This design was run with modified .lib files in place of the original ASAP7 PDK's. Gate delays, capacitances and power were changed (see the excerpt below), so these are not the results of the original ASAP7. The PDK's .lef, .gds and wire RC files are unchanged.

`config.mk`:
```
export PLATFORM = asap7
export DESIGN_NAME = pn_activity_sequencer
export DESIGN_NICKNAME = d
export VERILOG_FILES = /design/src/rtl/pn_activity_sequencer.sv
export SDC_FILE = /design/constraint.sdc
export NUM_CORES = 1
export LEC_CHECK = 0
export ABC_AREA = 1
export BUFFER_PORTS_ARGS = -buffer_cell BUFx4_ASAP7_75t_R
export CORE_MARGIN = 1
export CORE_UTILIZATION = 45
export CORNER = TC
export CTS_CLUSTER_DIAMETER = 5
export DETAILED_ROUTE_END_ITERATION = 7
export GPL_TIMING_DRIVEN = 0
export PLACE_DENSITY_LB_ADDON = 0.08
export SYNTH_ARGS = -nofsm -noshare
export SYNTH_HDL_FRONTEND = slang
export SYNTH_SLANG_ARGS = --single-unit
export TC_NLDM_LIB_FILES = /design/modified/asap7sc7p5t_AO_RVT_TT_nldm_211120.lib /design/modified/asap7sc7p5t_INVBUF_RVT_TT_nldm_220122.lib /design/modified/asap7sc7p5t_OA_RVT_TT_nldm_211120.lib /design/modified/asap7sc7p5t_SIMPLE_RVT_TT_nldm_211120.lib /design/modified/asap7sc7p5t_SEQ_RVT_TT_nldm_220123.lib
```
`constraint.sdc`:
```
# times in ps, capacitances in fF
create_clock -name dut_clk -period 440 [get_ports dut_clk]
set_input_delay 88 -clock dut_clk [delete_from_list [all_inputs] [get_ports dut_clk]]
set_output_delay 88 -clock dut_clk [all_outputs]
set_load 0.5 [all_outputs]
```
`src/rtl/pn_activity_sequencer.sv`:
```
// Burst sequencer for the power-noise aggressor array: staggered thermometer ramp up, hold, ramp down, idle gap.
// Latency: all outputs registered; start accepted on the sampling edge, stop acts on the edge after it is sampled.
// Backpressure: none; start is only honoured in IDLE, stop is latched and drains the current burst gracefully.
module pn_activity_sequencer #(
    parameter int NUM_PN_UNITS = 2,
    parameter int STAGE_CYCLES = 16,
    parameter int ON_CYCLES    = 1000,
    parameter int OFF_CYCLES   = 1000,
    parameter int NUM_BURSTS   = 0,
    parameter int CNT_W        = 32
) (
    input  logic                    dut_clk,
    input  logic                    reset_n,
    input  logic                    start,
    input  logic                    stop,
    output logic [NUM_PN_UNITS-1:0] unit_en,
    output logic                    active,
    output logic                    done,
    output logic [15:0]             burst_cnt
);

    typedef enum logic [2:0] {
        S_IDLE      = 3'd0,
        S_RAMP_UP   = 3'd1,
        S_ON        = 3'd2,
        S_RAMP_DOWN = 3'd3,
        S_OFF       = 3'd4
    } state_t;

    // Counters hold "edges since last step"; a step fires when they reach LIMIT-1.
    localparam logic [CNT_W-1:0]        STAGE_LAST = CNT_W'(STAGE_CYCLES - 1);
    localparam logic [CNT_W-1:0]        ON_LAST    = CNT_W'(ON_CYCLES - 1);
    localparam logic [CNT_W-1:0]        OFF_LAST   = CNT_W'(OFF_CYCLES - 1);
    localparam logic [CNT_W-1:0]        CNT_ONE    = CNT_W'(1);
    localparam logic [15:0]             BURST_LIM  = 16'(NUM_BURSTS);
    localparam logic [NUM_PN_UNITS-1:0] EN_FIRST   = NUM_PN_UNITS'(1);
    localparam logic [NUM_PN_UNITS-1:0] EN_ALL     = '1;

    state_t                    state, state_nxt;
    logic [NUM_PN_UNITS-1:0]   en_nxt;
    logic [NUM_PN_UNITS-1:0]   en_up;
    logic [NUM_PN_UNITS-1:0]   en_dn;
    logic [CNT_W-1:0]          cnt, cnt_nxt;
    logic [15:0]               burst_nxt;
    logic [15:0]               burst_inc;
    logic                      done_nxt;
    logic                      stop_pend, stop_pend_nxt;
    logic                      step_down;

    // One-bit thermometer moves; shifting keeps the code thermometer by construction.
    assign en_up     = (unit_en << 1) | EN_FIRST;
    assign en_dn     = unit_en >> 1;
    assign burst_inc = (burst_cnt == 16'hFFFF) ? burst_cnt : burst_cnt + 16'd1;
    assign active    = (state != S_IDLE);

    // State and output registers; async reset clears everything immediately.
    always_ff @(posedge dut_clk or negedge reset_n) begin
        if (!reset_n) begin
            state     <= S_IDLE;
            unit_en   <= '0;
            cnt       <= '0;
            burst_cnt <= '0;
            done      <= 1'b0;
            stop_pend <= 1'b0;
        end else begin
            state     <= state_nxt;
            unit_en   <= en_nxt;
            cnt       <= cnt_nxt;
            burst_cnt <= burst_nxt;
            done      <= done_nxt;
            stop_pend <= stop_pend_nxt;
        end
    end

    // Next-state, thermometer stepping, burst accounting and stop handling.
    always_comb begin
        state_nxt     = state;
        en_nxt        = unit_en;
        cnt_nxt       = cnt;
        burst_nxt     = burst_cnt;
        done_nxt      = 1'b0;
        stop_pend_nxt = stop_pend | stop;
        step_down     = 1'b0;

        case (state)
            S_IDLE: begin
                stop_pend_nxt = 1'b0;
                cnt_nxt       = '0;
                if (start && !stop) begin
                    en_nxt    = EN_FIRST;
                    burst_nxt = '0;
                    // A single unit is already fully on after the first step.
                    state_nxt = (EN_FIRST == EN_ALL) ? S_ON : S_RAMP_UP;
                end
            end
            S_RAMP_UP: begin
                if (stop_pend) begin
                    step_down = 1'b1;
                end else if (cnt == STAGE_LAST) begin
                    en_nxt  = en_up;
                    cnt_nxt = '0;
                    if (en_up == EN_ALL) begin
                        state_nxt = S_ON;
                    end
                end else begin
                    cnt_nxt = cnt + CNT_ONE;
                end
            end
            S_ON: begin
                if (stop_pend || cnt == ON_LAST) begin
                    step_down = 1'b1;
                end else begin
                    cnt_nxt = cnt + CNT_ONE;
                end
            end
            S_RAMP_DOWN: begin
                if (cnt == STAGE_LAST) begin
                    step_down = 1'b1;
                end else begin
                    cnt_nxt = cnt + CNT_ONE;
                end
            end
            S_OFF: begin
                if (stop_pend) begin
                    // Stopping in the gap ends the run without counting a burst.
                    state_nxt     = S_IDLE;
                    done_nxt      = 1'b1;
                    cnt_nxt       = '0;
                    stop_pend_nxt = 1'b0;
                end else if (cnt == OFF_LAST) begin
                    en_nxt    = EN_FIRST;
                    cnt_nxt   = '0;
                    state_nxt = (EN_FIRST == EN_ALL) ? S_ON : S_RAMP_UP;
                end else begin
                    cnt_nxt = cnt + CNT_ONE;
                end
            end
            default: begin
                state_nxt     = S_IDLE;
                en_nxt        = '0;
                cnt_nxt       = '0;
                stop_pend_nxt = 1'b0;
            end
        endcase

        // Shared ramp-down step: clearing the last bit completes the burst.
        if (step_down) begin
            en_nxt  = en_dn;
            cnt_nxt = '0;
            if (en_dn == '0) begin
                burst_nxt = burst_inc;
                if (stop_pend || (NUM_BURSTS != 0 && burst_inc == BURST_LIM)) begin
                    state_nxt     = S_IDLE;
                    done_nxt      = 1'b1;
                    stop_pend_nxt = 1'b0;
                end else begin
                    state_nxt = S_OFF;
                end
            end else begin
                state_nxt = S_RAMP_DOWN;
            end
        end
    end

endmodule

```
`asap7_excerpts/config.mk`:
```
# Excerpt of asap7/config.mk
# The design's config.mk overrides what is set with ?=.
export DONT_USE_CELLS          = *x1p*_ASAP7* *xp*_ASAP7*
export DONT_USE_CELLS          += SDF* ICG*
export MIN_ROUTING_LAYER       ?= M2
export MIN_CLK_ROUTING_LAYER   ?= M4
export MAX_ROUTING_LAYER       ?= M7
```
`asap7_excerpts/tech.lef`:
```
# Excerpt of asap7/lef/asap7_tech_1x_201209.lef
LAYER M2
  TYPE ROUTING ;
  DIRECTION HORIZONTAL ;
  WIDTH 0.018 ;
  PITCH 0.045 0.036 ;
END M2
LAYER M3
  TYPE ROUTING ;
  DIRECTION VERTICAL ;
  PITCH 0.036 ;
  WIDTH 0.018 ;
END M3
LAYER M4
  TYPE ROUTING ;
  DIRECTION HORIZONTAL ;
  PITCH 0.048 ;
  WIDTH 0.024 ;
END M4
LAYER M5
  TYPE ROUTING ;
  DIRECTION VERTICAL ;
  PITCH 0.048 ;
  WIDTH 0.024 ;
END M5
LAYER M6
  TYPE ROUTING ;
  DIRECTION HORIZONTAL ;
  PITCH 0.064 ;
  WIDTH 0.032 ;
END M6
LAYER M7
  TYPE ROUTING ;
  DIRECTION VERTICAL ;
  PITCH 0.064 ;
  WIDTH 0.032 ;
  TYPE ROUTING ;
  DIRECTION VERTICAL ;
END M7
# Excerpt of asap7/lef/asap7sc7p5t_28_R_1x_220121a.lef
SITE asap7sc7p5t
  CLASS CORE ;
  SIZE 0.054 BY 0.270 ;
END asap7sc7p5t
```
`asap7_excerpts/setRC.tcl`:
```
# Excerpt of asap7/setRC.tcl
# Resistance in kohm and capacitance in fF, per um of wire. Final timing uses extracted values instead.
set_layer_rc -layer M2 -resistance 4.62311E-02 -capacitance 1.84542E-01
set_layer_rc -layer M3 -resistance 3.63251E-02 -capacitance 1.53955E-01
set_layer_rc -layer M4 -resistance 2.03083E-02 -capacitance 1.89434E-01
set_layer_rc -layer M5 -resistance 1.93005E-02 -capacitance 1.71593E-01
set_layer_rc -layer M6 -resistance 1.18619E-02 -capacitance 1.76146E-01
set_layer_rc -layer M7 -resistance 1.25311E-02 -capacitance 1.47030E-01
set_wire_rc -signal -resistance 3.23151E-02 -capacitance 1.73323E-01
set_wire_rc -clock -resistance 5.13971E-02 -capacitance 1.44549E-01
```
`asap7_excerpts/modified/cells.lib`:
```
/* modified .lib: these are not the original PDK's values */
/* Excerpt of the modified library that the flow read. It holds, for a selection of cell families,
   the type with the most instances after synthesis. It also covers part of the worst setup path
   after layout. Some of that path's arcs have their delay table, with only the index points near
   the path's slews and loads. The other tables are samples, cut to their first index points. All
   files have the units and conditions of the first. Other cells, attributes and tables are omitted.
   */
/* /design/modified/asap7sc7p5t_AO_RVT_TT_nldm_211120.lib (modified) */
library (asap7sc7p5t_AO_RVT_TT_nldm_211120) {
  delay_model : table_lookup;
  capacitive_load_unit (1,ff);
  leakage_power_unit : "1pW";
  time_unit : "1ps";
  voltage_unit : "1V";
  nom_voltage : 0.7;
  lu_table_template (delay_template_7x7_x1) {
    variable_1 : input_net_transition;
    variable_2 : total_output_net_capacitance;
  }
  cell (AOI21x1_ASAP7_75t_R) {
    area : 0.11664;
    leakage_power () {
      value : 163.777;
    }
    pin (Y) {
      direction : output;
      function : "(!A1 * !B) + (!A2 * !B)";
      timing () {
        related_pin : "A1";
        timing_sense : negative_unate;
        timing_type : combinational;
        cell_rise (delay_template_7x7_x1) {
          index_1 ("5, 10, 20");
          index_2 ("0.36, 0.72, 1.44");
          values ( \
            "4.76991, 5.66195, 7.37598", \
            "5.49799, 6.38157, 8.10585", \
            "6.58433, 7.648, 9.56414" \
          );
        }
      }
    }
    pin (A1) {
      direction : input;
      capacitance : 1.04577;
      rise_capacitance : 1.0329;
      fall_capacitance : 1.04577;
    }
    pin (A2) {
      direction : input;
      capacitance : 0.905492;
      rise_capacitance : 0.905492;
      fall_capacitance : 0.904717;
    }
    pin (B) {
      direction : input;
      capacitance : 1.06631;
      rise_capacitance : 1.06631;
      fall_capacitance : 1.06446;
    }
  }
}
/* /design/modified/asap7sc7p5t_INVBUF_RVT_TT_nldm_220122.lib (modified) */
library (asap7sc7p5t_INVBUF_RVT_TT_nldm_211120) {
  lu_table_template (delay_template_7x7_x1) {
    variable_1 : input_net_transition;
    variable_2 : total_output_net_capacitance;
  }
  cell (BUFx12f_ASAP7_75t_R) {
    area : 0.26244;
    leakage_power () {
      value : 2291.93;
    }
    pin (Y) {
      direction : output;
      function : "A";
    }
    pin (A) {
      direction : input;
      capacitance : 2.20231;
      rise_capacitance : 2.20231;
      fall_capacitance : 2.20093;
    }
  }
  cell (BUFx2_ASAP7_75t_R) {
    area : 0.0729;
    pin (Y) {
      direction : output;
      function : "A";
      timing () {
        related_pin : "A";
        timing_sense : positive_unate;
        timing_type : combinational;
        cell_rise (delay_template_7x7_x1) {
          index_1 ("10, 20");
          index_2 ("2.88, 5.76, 11.52");
          values ( \
            "22.6678, 28.9485, 40.6862", \
            "26.0253, 32.1658, 43.9007" \
          );
        }
      }
    }
    pin (A) {
      direction : input;
      capacitance : 0.502222;
      rise_capacitance : 0.502222;
      fall_capacitance : 0.502176;
    }
  }
  cell (BUFx4_ASAP7_75t_R) {
    area : 0.10206;
    pin (Y) {
      direction : output;
      function : "A";
      timing () {
        related_pin : "A";
        timing_sense : positive_unate;
        timing_type : combinational;
        cell_fall (delay_template_7x7_x1) {
          index_1 ("10, 20, 40");
          index_2 ("2.88, 5.76");
          values ( \
            "28.452, 32.1497", \
            "32.102, 35.8124", \
            "39.6898, 43.3957" \
          );
        }
      }
    }
    pin (A) {
      direction : input;
      capacitance : 0.506426;
      rise_capacitance : 0.506426;
      fall_capacitance : 0.506278;
    }
  }
  cell (INVx1_ASAP7_75t_R) {
    area : 0.04374;
    leakage_power () {
      value : 86.97;
    }
    pin (Y) {
      direction : output;
      function : "!A";
    }
    pin (A) {
      direction : input;
      capacitance : 0.483544;
      rise_capacitance : 0.483544;
      fall_capacitance : 0.483325;
    }
  }
  cell (INVx2_ASAP7_75t_R) {
    area : 0.05832;
    pin (Y) {
      direction : output;
      function : "!A";
      timing () {
        related_pin : "A";
        timing_sense : negative_unate;
        timing_type : combinational;
        cell_fall (delay_template_7x7_x1) {
          index_1 ("20, 40, 80, 160");
          index_2 ("5.76, 11.52");
          values ( \
            "17.2014, 26.0576", \
            "23.0199, 33.0249", \
            "31.0085, 44.4315", \
            "41.2377, 59.6478" \
          );
        }
      }
    }
    pin (A) {
      direction : input;
      capacitance : 0.930392;
      rise_capacitance : 0.930392;
      fall_capacitance : 0.929456;
    }
  }
}
/* /design/modified/asap7sc7p5t_OA_RVT_TT_nldm_211120.lib (modified) */
library (asap7sc7p5t_OA_RVT_TT_nldm_211120) {
  lu_table_template (delay_template_7x7_x1) {
    variable_1 : input_net_transition;
    variable_2 : total_output_net_capacitance;
  }
  cell (OAI21x1_ASAP7_75t_R) {
    area : 0.11664;
    leakage_power () {
      value : 264.761;
    }
    pin (Y) {
      direction : output;
      function : "(!A1 * !A2) + (!B)";
      timing () {
        related_pin : "A1";
        timing_sense : negative_unate;
        timing_type : combinational;
        cell_rise (delay_template_7x7_x1) {
          index_1 ("5, 10, 20");
          index_2 ("0.72, 1.44");
          values ( \
            "8.05865, 10.2815", \
            "9.24191, 11.4871", \
            "11.6963, 14.0579" \
          );
        }
      }
    }
    pin (A1) {
      direction : input;
      capacitance : 1.02341;
      rise_capacitance : 1.02341;
      fall_capacitance : 1.00929;
    }
    pin (A2) {
      direction : input;
      capacitance : 0.876297;
      rise_capacitance : 0.876297;
      fall_capacitance : 0.876228;
    }
    pin (B) {
      direction : input;
      capacitance : 1.15063;
      rise_capacitance : 1.14867;
      fall_capacitance : 1.15063;
    }
  }
}
/* /design/modified/asap7sc7p5t_SIMPLE_RVT_TT_nldm_211120.lib (modified) */
library (asap7sc7p5t_SIMPLE_RVT_TT_nldm_211120) {
  lu_table_template (delay_template_7x7_x1) {
    variable_1 : input_net_transition;
    variable_2 : total_output_net_capacitance;
  }
  power_lut_template (power_template_7x7_x1) {
    variable_1 : input_transition_time;
    variable_2 : total_output_net_capacitance;
  }
  cell (AND3x1_ASAP7_75t_R) {
    area : 0.08748;
    leakage_power () {
      value : 197.49;
    }
    pin (Y) {
      direction : output;
      function : "(A * B * C)";
      timing () {
        related_pin : "A";
        timing_sense : positive_unate;
        timing_type : combinational;
        cell_rise (delay_template_7x7_x1) {
          index_1 ("5, 10");
          index_2 ("0.72, 1.44, 2.88");
          values ( \
            "15.7703, 18.4936, 23.151", \
            "16.7033, 19.4607, 24.0646" \
          );
        }
      }
    }
    pin (A) {
      direction : input;
      capacitance : 0.483599;
      rise_capacitance : 0.483064;
      fall_capacitance : 0.483599;
    }
    pin (B) {
      direction : input;
      capacitance : 0.453472;
      rise_capacitance : 0.453472;
      fall_capacitance : 0.443703;
    }
    pin (C) {
      direction : input;
      capacitance : 0.452878;
      rise_capacitance : 0.452878;
      fall_capacitance : 0.442207;
    }
  }
  cell (NAND2x1_ASAP7_75t_R) {
    area : 0.08748;
    leakage_power () {
      value : 228.089;
    }
    pin (Y) {
      direction : output;
      function : "(!A) + (!B)";
      timing () {
        related_pin : "A";
        timing_sense : negative_unate;
        timing_type : combinational;
        cell_rise (delay_template_7x7_x1) {
          index_1 ("5, 10");
          index_2 ("0.72, 1.44, 2.88");
          values ( \
            "6.64134, 8.53843, 12.2386", \
            "7.7392, 9.69856, 13.3864" \
          );
        }
      }
      internal_power () {
        related_pin : "B";
        rise_power (power_template_7x7_x1) {
          index_1 ("5, 10, 20");
          index_2 ("0.72, 1.44");
          values ( \
            "0.116337, 0.120965", \
            "0.11176, 0.115386", \
            "0.107233, 0.109991" \
          );
        }
      }
    }
    pin (A) {
      direction : input;
      capacitance : 0.802048;
      rise_capacitance : 0.802048;
      fall_capacitance : 0.772717;
    }
    pin (B) {
      direction : input;
      capacitance : 0.802168;
      rise_capacitance : 0.800963;
      fall_capacitance : 0.802168;
    }
  }
  cell (NOR2x1_ASAP7_75t_R) {
    area : 0.08748;
    leakage_power () {
      value : 184.641;
    }
    pin (Y) {
      direction : output;
      function : "(!A * !B)";
      timing () {
        related_pin : "A";
        timing_sense : negative_unate;
        timing_type : combinational;
        cell_rise (delay_template_7x7_x1) {
          index_1 ("5, 10");
          index_2 ("0.72, 1.44");
          values ( \
            "5.31779, 6.92535", \
            "6.17932, 7.79957" \
          );
        }
      }
      internal_power () {
        related_pin : "B";
        rise_power (power_template_7x7_x1) {
          index_1 ("5, 10");
          index_2 ("0.72, 1.44, 2.88");
          values ( \
            "0.11176, 0.11395, 0.115524", \
            "0.108216, 0.111587, 0.112522" \
          );
        }
      }
    }
    pin (A) {
      direction : input;
      capacitance : 0.821115;
      rise_capacitance : 0.790269;
      fall_capacitance : 0.821115;
    }
    pin (B) {
      direction : input;
      capacitance : 0.834088;
      rise_capacitance : 0.834088;
      fall_capacitance : 0.832062;
    }
  }
  cell (OR3x1_ASAP7_75t_R) {
    area : 0.08748;
    leakage_power () {
      value : 168.925;
    }
    pin (Y) {
      direction : output;
      function : "(A) + (B) + (C)";
      timing () {
        related_pin : "A";
        timing_sense : positive_unate;
        timing_type : combinational;
        cell_rise (delay_template_7x7_x1) {
          index_1 ("5, 10");
          index_2 ("0.72, 1.44, 2.88");
          values ( \
            "8.38196, 10.3099, 13.9738", \
            "9.43765, 11.362, 15.0317" \
          );
        }
      }
    }
    pin (A) {
      direction : input;
      capacitance : 0.538273;
      rise_capacitance : 0.538273;
      fall_capacitance : 0.536365;
    }
    pin (B) {
      direction : input;
      capacitance : 0.503286;
      rise_capacitance : 0.492986;
      fall_capacitance : 0.503286;
    }
    pin (C) {
      direction : input;
      capacitance : 0.503547;
      rise_capacitance : 0.492285;
      fall_capacitance : 0.503547;
    }
  }
  cell (TIEHIx1_ASAP7_75t_R) {
    area : 0.04374;
    leakage_power () {
      value : 1.48185;
    }
    pin (H) {
      direction : output;
      function : "1";
    }
  }
  cell (XOR2x2_ASAP7_75t_R) {
    area : 0.16038;
    leakage_power () {
      value : 483.376;
    }
    pin (Y) {
      direction : output;
      function : "(A * !B) + (!A * B)";
      timing () {
        related_pin : "A";
        timing_sense : positive_unate;
        timing_type : combinational;
        when : "!B";
        cell_rise (delay_template_7x7_x1) {
          index_1 ("5, 10");
          index_2 ("1.44, 2.88, 5.76");
          values ( \
            "16.5741, 19.385, 24.2024", \
            "17.442, 20.251, 25.0683" \
          );
        }
      }
    }
    pin (A) {
      direction : input;
      capacitance : 0.653794;
      rise_capacitance : 0.595794;
      fall_capacitance : 0.653794;
    }
    pin (B) {
      direction : input;
      capacitance : 0.690142;
      rise_capacitance : 0.690142;
      fall_capacitance : 0.684679;
    }
  }
}
/* /design/modified/asap7sc7p5t_SEQ_RVT_TT_nldm_220123.lib (modified) */
library (asap7sc7p5t_SEQ_RVT_TT_nldm_220123) {
  lu_table_template (delay_template_7x7) {
    variable_1 : input_net_transition;
    variable_2 : total_output_net_capacitance;
  }
  power_lut_template (passive_power_template_7x1) {
    variable_1 : input_transition_time;
  }
  cell (DFFASRHQNx1_ASAP7_75t_R) {
    area : 0.37908;
    leakage_power () {
      value : 594.423;
    }
    pin (QN) {
      direction : output;
      function : "IQN";
      timing () {
        related_pin : "CLK";
        timing_sense : non_unate;
        timing_type : rising_edge;
        cell_rise (delay_template_7x7) {
          index_1 ("20, 40, 80");
          index_2 ("0.72, 1.44");
          values ( \
            "31.565, 34.4782", \
            "34.6893, 37.5936", \
            "39.1101, 42.019" \
          );
        }
      }
    }
    pin (CLK) {
      direction : input;
      capacitance : 0.421238;
      rise_capacitance : 0.421238;
      fall_capacitance : 0.419597;
      internal_power () {
        when : "(!D * !RESETN * !SETN * !QN)";
        rise_power (passive_power_template_7x1) {
          index_1 ("5, 10, 20");
          values ( \
            "0.146858, 0.145259, 0.142575" \
          );
        }
      }
    }
    pin (D) {
      direction : input;
      capacitance : 0.511128;
      rise_capacitance : 0.511128;
      fall_capacitance : 0.508467;
    }
    pin (RESETN) {
      direction : input;
      capacitance : 0.673209;
      rise_capacitance : 0.673209;
      fall_capacitance : 0.670965;
    }
    pin (SETN) {
      direction : input;
      capacitance : 0.9823;
      rise_capacitance : 0.980288;
      fall_capacitance : 0.9823;
    }
    ff (IQN,IQNN) {
      clear : "!SETN";
      clocked_on : "CLK";
      next_state : "!D";
      preset : "!RESETN";
    }
  }
}
```
# results with the modified .lib
==> Word level (Yosys, flattened, before mapping) <==
Index checks and enable logic that the tools add are counted.
{ "word_totals": {"register_bits": 55, "elab_cells": 81, "input_bits": 4} }
{ "op_classes": {"add_sub_neg": 2, "reduce_logical": 11, "n_eq_ne": 18, "muxes": 43, "n_bitwise": 1} }
{ "ops": {"columns": ["op", "n"], "rows": [
  ["two-way mux 32 bit", 7],
  ["case mux 32 bit (4 select lines)", 1],
  ["two-way mux 16 bit", 5],
  ["adder 32 x 1 -> 32 bit (second input constant)", 1],
  ["== test 32 x 10 -> 1 bit (second input constant)", 1],
  ["== test 32 x 4 -> 1 bit (second input constant)", 1],
  ["two-way mux 3 bit", 9],
  ["inequality test 3 bit (second input constant)", 9],
  ["adder 16 x 1 -> 16 bit (second input constant)", 1],
  ["== test 16 bit (second input constant)", 1],
  ["two-way mux 2 bit", 6],
  ["case mux 3 bit (4 select lines)", 1],
  ["AND reduction 6 bit", 2],
  ["two-way mux 1 bit", 11],
  ["case mux 2 bit (4 select lines)", 1],
  ["== test 3 x 2 -> 1 bit (second input constant)", 2],
  ["inequality test 4 bit (second input constant)", 1],
  ["== test 3 x 1 -> 1 bit (second input constant)", 1],
  ["== test 3 bit (second input constant)", 1],
  ["zero test 3 bit", 1],
  ["case mux 1 bit (3 select lines)", 1],
  ["AND reduction 3 bit", 1],
  ["nonzero test 3 bit", 1],
  ["OR reduction 3 bit", 1],
  ["8 further kinds", 8]
]} }

==> Longest topological paths before layout <==
{ "logic_depth": {"ltp_word": 6, "depth_mapped": 12, "depth_no_buf": 12} }

==> Worst setup path before layout <==
No wires, ideal clock.
{ "synth_timing": {"path_type": "input-to-reg", "from": "input stop", "to": "register burst_cnt[8]", "t_arrival_ps": 189.4, "path_stages": 10, "path_buffers": 1, "setup_ps": 10.4, "t_required_ps": 429.6, "setup_slack_ps": 240.2, "path_cell_list": "INVx1 -> NAND2x1 -> NOR2x1 -> INVx2 -> BUFx4f -> AND3x1 -> AO21x1 -> AND2x2 -> NOR2x1 -> NAND2x2"} }
{ "synth_between": {"elab_chain_len": 6} }
{ "synth_lines": {"columns": ["element", "line_no", "rtl"], "rows": [
  ["start: declaration", "15", "input logic stop,"],
  ["zero test 1 bit (*)", "89", "if (start && !stop) begin"],
  ["logical AND 1 bit (*)", "89", null],
  ["two-way mux 16 bit (*)", "89", null],
  ["two-way mux 16 bit (*)", "85", "case (state)"],
  ["two-way mux 16 bit", "150", "if (en_dn == '0) begin"],
  ["two-way mux 16 bit (*)", "147", "if (step_down) begin"],
  ["end signal: assignment", "69", "burst_cnt <= burst_nxt;"],
  ["end: declaration", "19", "output logic [15:0] burst_cnt"]
]} }
Every way passes the cells marked *; elsewhere a longest branch is shown, timed or not.
A chain may end at the register's enable or synchronous reset.

==> Worst setup path after layout <==
{ "layout_timing": {"from": "register unit_en[1]", "to": "output unit_en[1]"} }
{ "layout_rtl": {"columns": ["element", "line_no", "rtl"], "rows": [
  ["start: declaration", "16", "output logic [NUM_PN_UNITS-1:0] unit_en,"],
  ["start signal: assignment", "67", "unit_en <= en_nxt;"]
]} }
No word-level cell between the ends.

==> The excerpt's cells in the synthesized netlist <==
{ "synth_cell_usage": {"columns": ["cell", "n", "total_area_um2"], "rows": [
  ["NOR2x1", 107, 9.360],
  ["INVx1", 59, 2.581],
  ["NAND2x1", 58, 5.074],
  ["DFFASRHQNx1", 55, 20.849],
  ["AOI21x1", 26, 3.033],
  ["AND3x1", 21, 1.837],
  ["XOR2x2", 14, 2.245],
  ["OAI21x1", 13, 1.516],
  ["INVx2", 11, 0.642],
  ["OR3x1", 4, 0.350],
  ["BUFx12f", 2, 0.525],
  ["BUFx2", 1, 0.073],
  ["TIEHIx1", 1, 0.044],
  ["types not in the excerpt (23)", 93, 12.335],
  ["all cells", 465, 60.463]
]} }

==> Worst setup path after layout, arc by arc <==
Loads are pin plus wire capacitance. Wire resistance can move a delay away from a plain table lookup.
{ "layout_path_start": {"path_type": "reg-to-output", "launch_clk_at_ps": 61.3} }
{ "layout_arcs": {"columns": ["cell", "pins", "edges", "input_wire_delay_ps", "input_slew_ps", "output_load_fF", "cell_delay_ps"], "rows": [
  ["DFFASRHQNx1", "CLK->QN", "rise->rise", 0.0, 28.4, 0.65, 32.6],
  ["BUFx2", "A->Y", "rise->rise", 0.1, 10.1, 9.22, 35.2],
  ["INVx2", "A->Y", "rise->fall", 0.9, 47.5, 7.69, 27.4],
  ["BUFx4", "A->Y", "fall->fall", 0.7, 36.0, 0.72, 35.4]
]} }
{ "layout_path_end": {"t_arrival_ps": 193.6, "t_required_ps": 352.0, "setup_slack_ps": 158.4} }

# results with the modified .lib
==> results.sh <==
export IMPL_synth_cell_types=36
export IMPL_power_density_nw_per_um2=6840
export IMPL_finalMaxSlewViolations=0
export IMPL_drt_iter0_drc=57
export IMPL_post_dp_hpwl_um=806
export IMPL_clock_power_share=0.158
export IMPL_synth_xor_area_frac=0.0453
export IMPL_grt_usage=0.0764
export IMPL_via_per_inst=6.05
export IMPL_ys_ff_latch=55
export IMPL_required_ps=352
export IMPL_crit_start="unit_en[1]"
export IMPL_rows=42
export IMPL_start_util=0.461
export IMPL_place_congestion=0.510
export IMPL_postCtsResizedCells=0
export IMPL_fin_total_pwr_uw=469
export IMPL_p_comb_frac=0.644
export IMPL_rr_worst_depth=11
export IMPL_m3_length_um=563
export IMPL_diodes=0
export IMPL_numCtsBuffers=5
export IMPL_worst_pin_slew_ps=130
export IMPL_cts_tree="built"
export IMPL_reg2reg_to="cnt[6]"
export IMPL_synth_cells=465
export IMPL_endpoint_kind="output pin"
export IMPL_final_common_cell="NOR2x1"
export IMPL_avgSynthCellArea_um2=0.130
export IMPL_synth_compound_area_frac=0.112
export IMPL_final_nets=553
export IMPL_layout_worst_path_cycle_share=0.640
export IMPL_rsz0062_at_grt="no"
export IMPL_seq_area_frac_synth=0.345
export IMPL_port_buffers=23
export IMPL_fin_skew_ps=4.19
export IMPL_min_path_cells=2
export IMPL_setup_tns_ps=0
export IMPL_slew_headroom=0.593
export IMPL_syn_area_um2=60.5
export IMPL_async_reset_ff_frac=1.00
export IMPL_worstSetupStartpointType="register"
export IMPL_clk_pin_slew_worst_paths_ps=30
export IMPL_ios=24
export IMPL_core_area_um2=131
export IMPL_synthAdderAreaFrac=0
export IMPL_ir_drop_uv=2900
export IMPL_regToRegSetupSlack_ps=245
export IMPL_yosys_area_share_simple=0.422
export IMPL_finish_utilization=0.523
export IMPL_finalSetupViolCount=0
export IMPL_p_sw_uw=268
export IMPL_maxCapViolations=0
export IMPL_htreeDepth=2
export IMPL_status="complete, no violations"
export IMPL_critical_path_class="register to output pin"
export IMPL_p_leak_nw=108
export IMPL_clock_sinks=55
export IMPL_layout_drive_gt1_share=0.173
export IMPL_wire_per_inst_um=1.69
export IMPL_wl_m4_um=61
export IMPL_dr_pass1_iters=4
export IMPL_post_cts_repair_setup_buffers=0
export IMPL_final_cells=634
export IMPL_vias=3836
export IMPL_period_needed_ps=282
export IMPL_hp_class="register to register"
export IMPL_dp_cells=626
export IMPL_ys_warn_count=1
export IMPL_grt_max_degree=56
export IMPL_dieArea_um2=185
export IMPL_hold_path_endpoint="cnt[1]"
export IMPL_final_hold_viol_count=0
export IMPL_layout_common_cells="107 x NOR2x1, 60 x INVx1, 58 x NAND2x1"
export IMPL_cp_arrival_ps=194
export IMPL_first_global_vias=3738
export IMPL_r2r_start="cnt[23]"
export IMPL_grt_remaining_overflow=0
export IMPL_max_freq_mhz=3550
export IMPL_p_int_uw=201
export IMPL_clock_latency_ps=62
export IMPL_wl_m2_um=423
export IMPL_syn2layout_area_growth_pct=13.4
export IMPL_switching_share=0.572
export IMPL_crit_fanout=10
export IMPL_fill_cells=702
export IMPL_dieHeight_um=13.6
export IMPL_clockBufferDepth=2
export IMPL_die_w_um=13.6
export IMPL_ys_flop_type="DFFASRHQNx1"
export IMPL_grt_pass1_wl_um=1770
export IMPL_wl_um=1070
export IMPL_drc=0
export IMPL_postCtsHoldBufs=0
export IMPL_clock_tree_root_cell="BUFx4"
export IMPL_hold_start="cnt[1]"
export IMPL_ant_nets=0
export IMPL_synth_comb_area_leader="simple AND/OR/NAND/NOR gates"
export IMPL_seqPwrFrac=0.199
==> metal layers <==
layer  global-route usage  up-vias  share of wire
M7                      0        -              0
M6                      0        0              0
M5                 0.0225        0          0.023
M4                 0.0187       18          0.057
M3                  0.162      126           0.52
M2                  0.168     2133           0.39
M1                      -     1559              -
==> state kept, by name, summed over array words and instances, names as in the netlist <==
signal     flops
stop_pend      1
burst_cnt     16
done           1
state          3
unit_en        2
cnt           32
==> logic make-up (layout without fill, tap and decap cells) <==
| kind of cell | Yosys count | after routing |
|---|---|---|
| and+or+nand+nor | 251 | 251 |
| DFF | 55 | 55 |
| buffers and inverters | 80 | 111 |
| AOI/OAI and AO/OA | 61 | 61 |
| xor gates and xnor gates | 17 | 17 |
| other | 1 | 55 |
==> per-stage QoR <==
step           hold WS (ps)  setup WS, ps  cell area (um^2)
2_1_floorplan          36.7           240              62.8
3_3_place_gp           37.9           207              67.6
3_5_place_dp           38.3           205              67.6
4_1_cts                37.6           156              68.6
5_1_grt                40.2           148              68.6
6_report               37.8           158              68.6
==> synth_stat cells, types with 2 or more instances <==
cell type / number / share of area
AND2x2: 8 / 0.012
AND3x1: 21 / 0.030
AND4x1: 4 / 0.0068
AO21x1: 16 / 0.023
AOI21x1: 26 / 0.050
BUFx12f: 2 / 0.0087
BUFx3: 2 / 0.0029
BUFx6f: 2 / 0.0048
DFFASRHQNx1: 55 / 0.34
INVx1: 59 / 0.043
INVx2: 11 / 0.011
NAND2x1: 58 / 0.084
NAND2x2: 6 / 0.014
NAND3x1: 8 / 0.021
NAND3x2: 2 / 0.0096
NOR2x1: 107 / 0.15
NOR2x2: 7 / 0.017
NOR3x1: 20 / 0.053
OA21x2: 3 / 0.0051
OAI21x1: 13 / 0.025
OR3x1: 4 / 0.0058
OR4x1: 3 / 0.0051
XNOR2x2: 2 / 0.0053
XOR2x2: 14 / 0.037
==> power by group through the flow <==
| stage | Clock, mW | Combinational [mW] | Sequential (mW) |
|---|---|---|---|
| floorplan | 0 | 0.243 | 0.0927 |
| global placement | 0 | 0.302 | 0.0950 |
| detailed placement | 0 | 0.305 | 0.0955 |
| CTS | 0.0765 | 0.305 | 0.0936 |
| global route | 0.0809 | 0.321 | 0.0954 |
| finish | 0.0739 | 0.302 | 0.0932 |
==> critical path, stage by stage (launching register included) <==
cell	delay, ps
DFFASRHQNx1	33
BUFx2	35
INVx2	27
BUFx4	35
==> how the worst max path moves through the flow <==
stage	end	slack, ps	cells after the start
after detailed placement	burst_cnt[8]	205	11
after floorplan	burst_cnt[8]	240	10
final	unit_en[1]	158	3
after global routing	unit_en[1]	148	3
after global placement	burst_cnt[8]	207	11
after CTS	unit_en[1]	156	3
==> final cells by class <==
type / instances / area [um^2] / area share
Buffer: 8 / 1.18 / 0.0172
Clock buffer: 6 / 0.831 / 0.0121
Clock inverter: 2 / 0.117 / 0.00170
Inverter: 72 / 3.38 / 0.0493
Multi-Input combinational cell: 329 / 35.0 / 0.511
Sequential cell: 55 / 20.8 / 0.304
Tap cell: 84 / 2.45 / 0.0357
Tie cell: 55 / 2.41 / 0.0351
Timing Repair Buffer: 23 / 2.35 / 0.0342
Note: power is estimated with default switching activity, not from simulation.
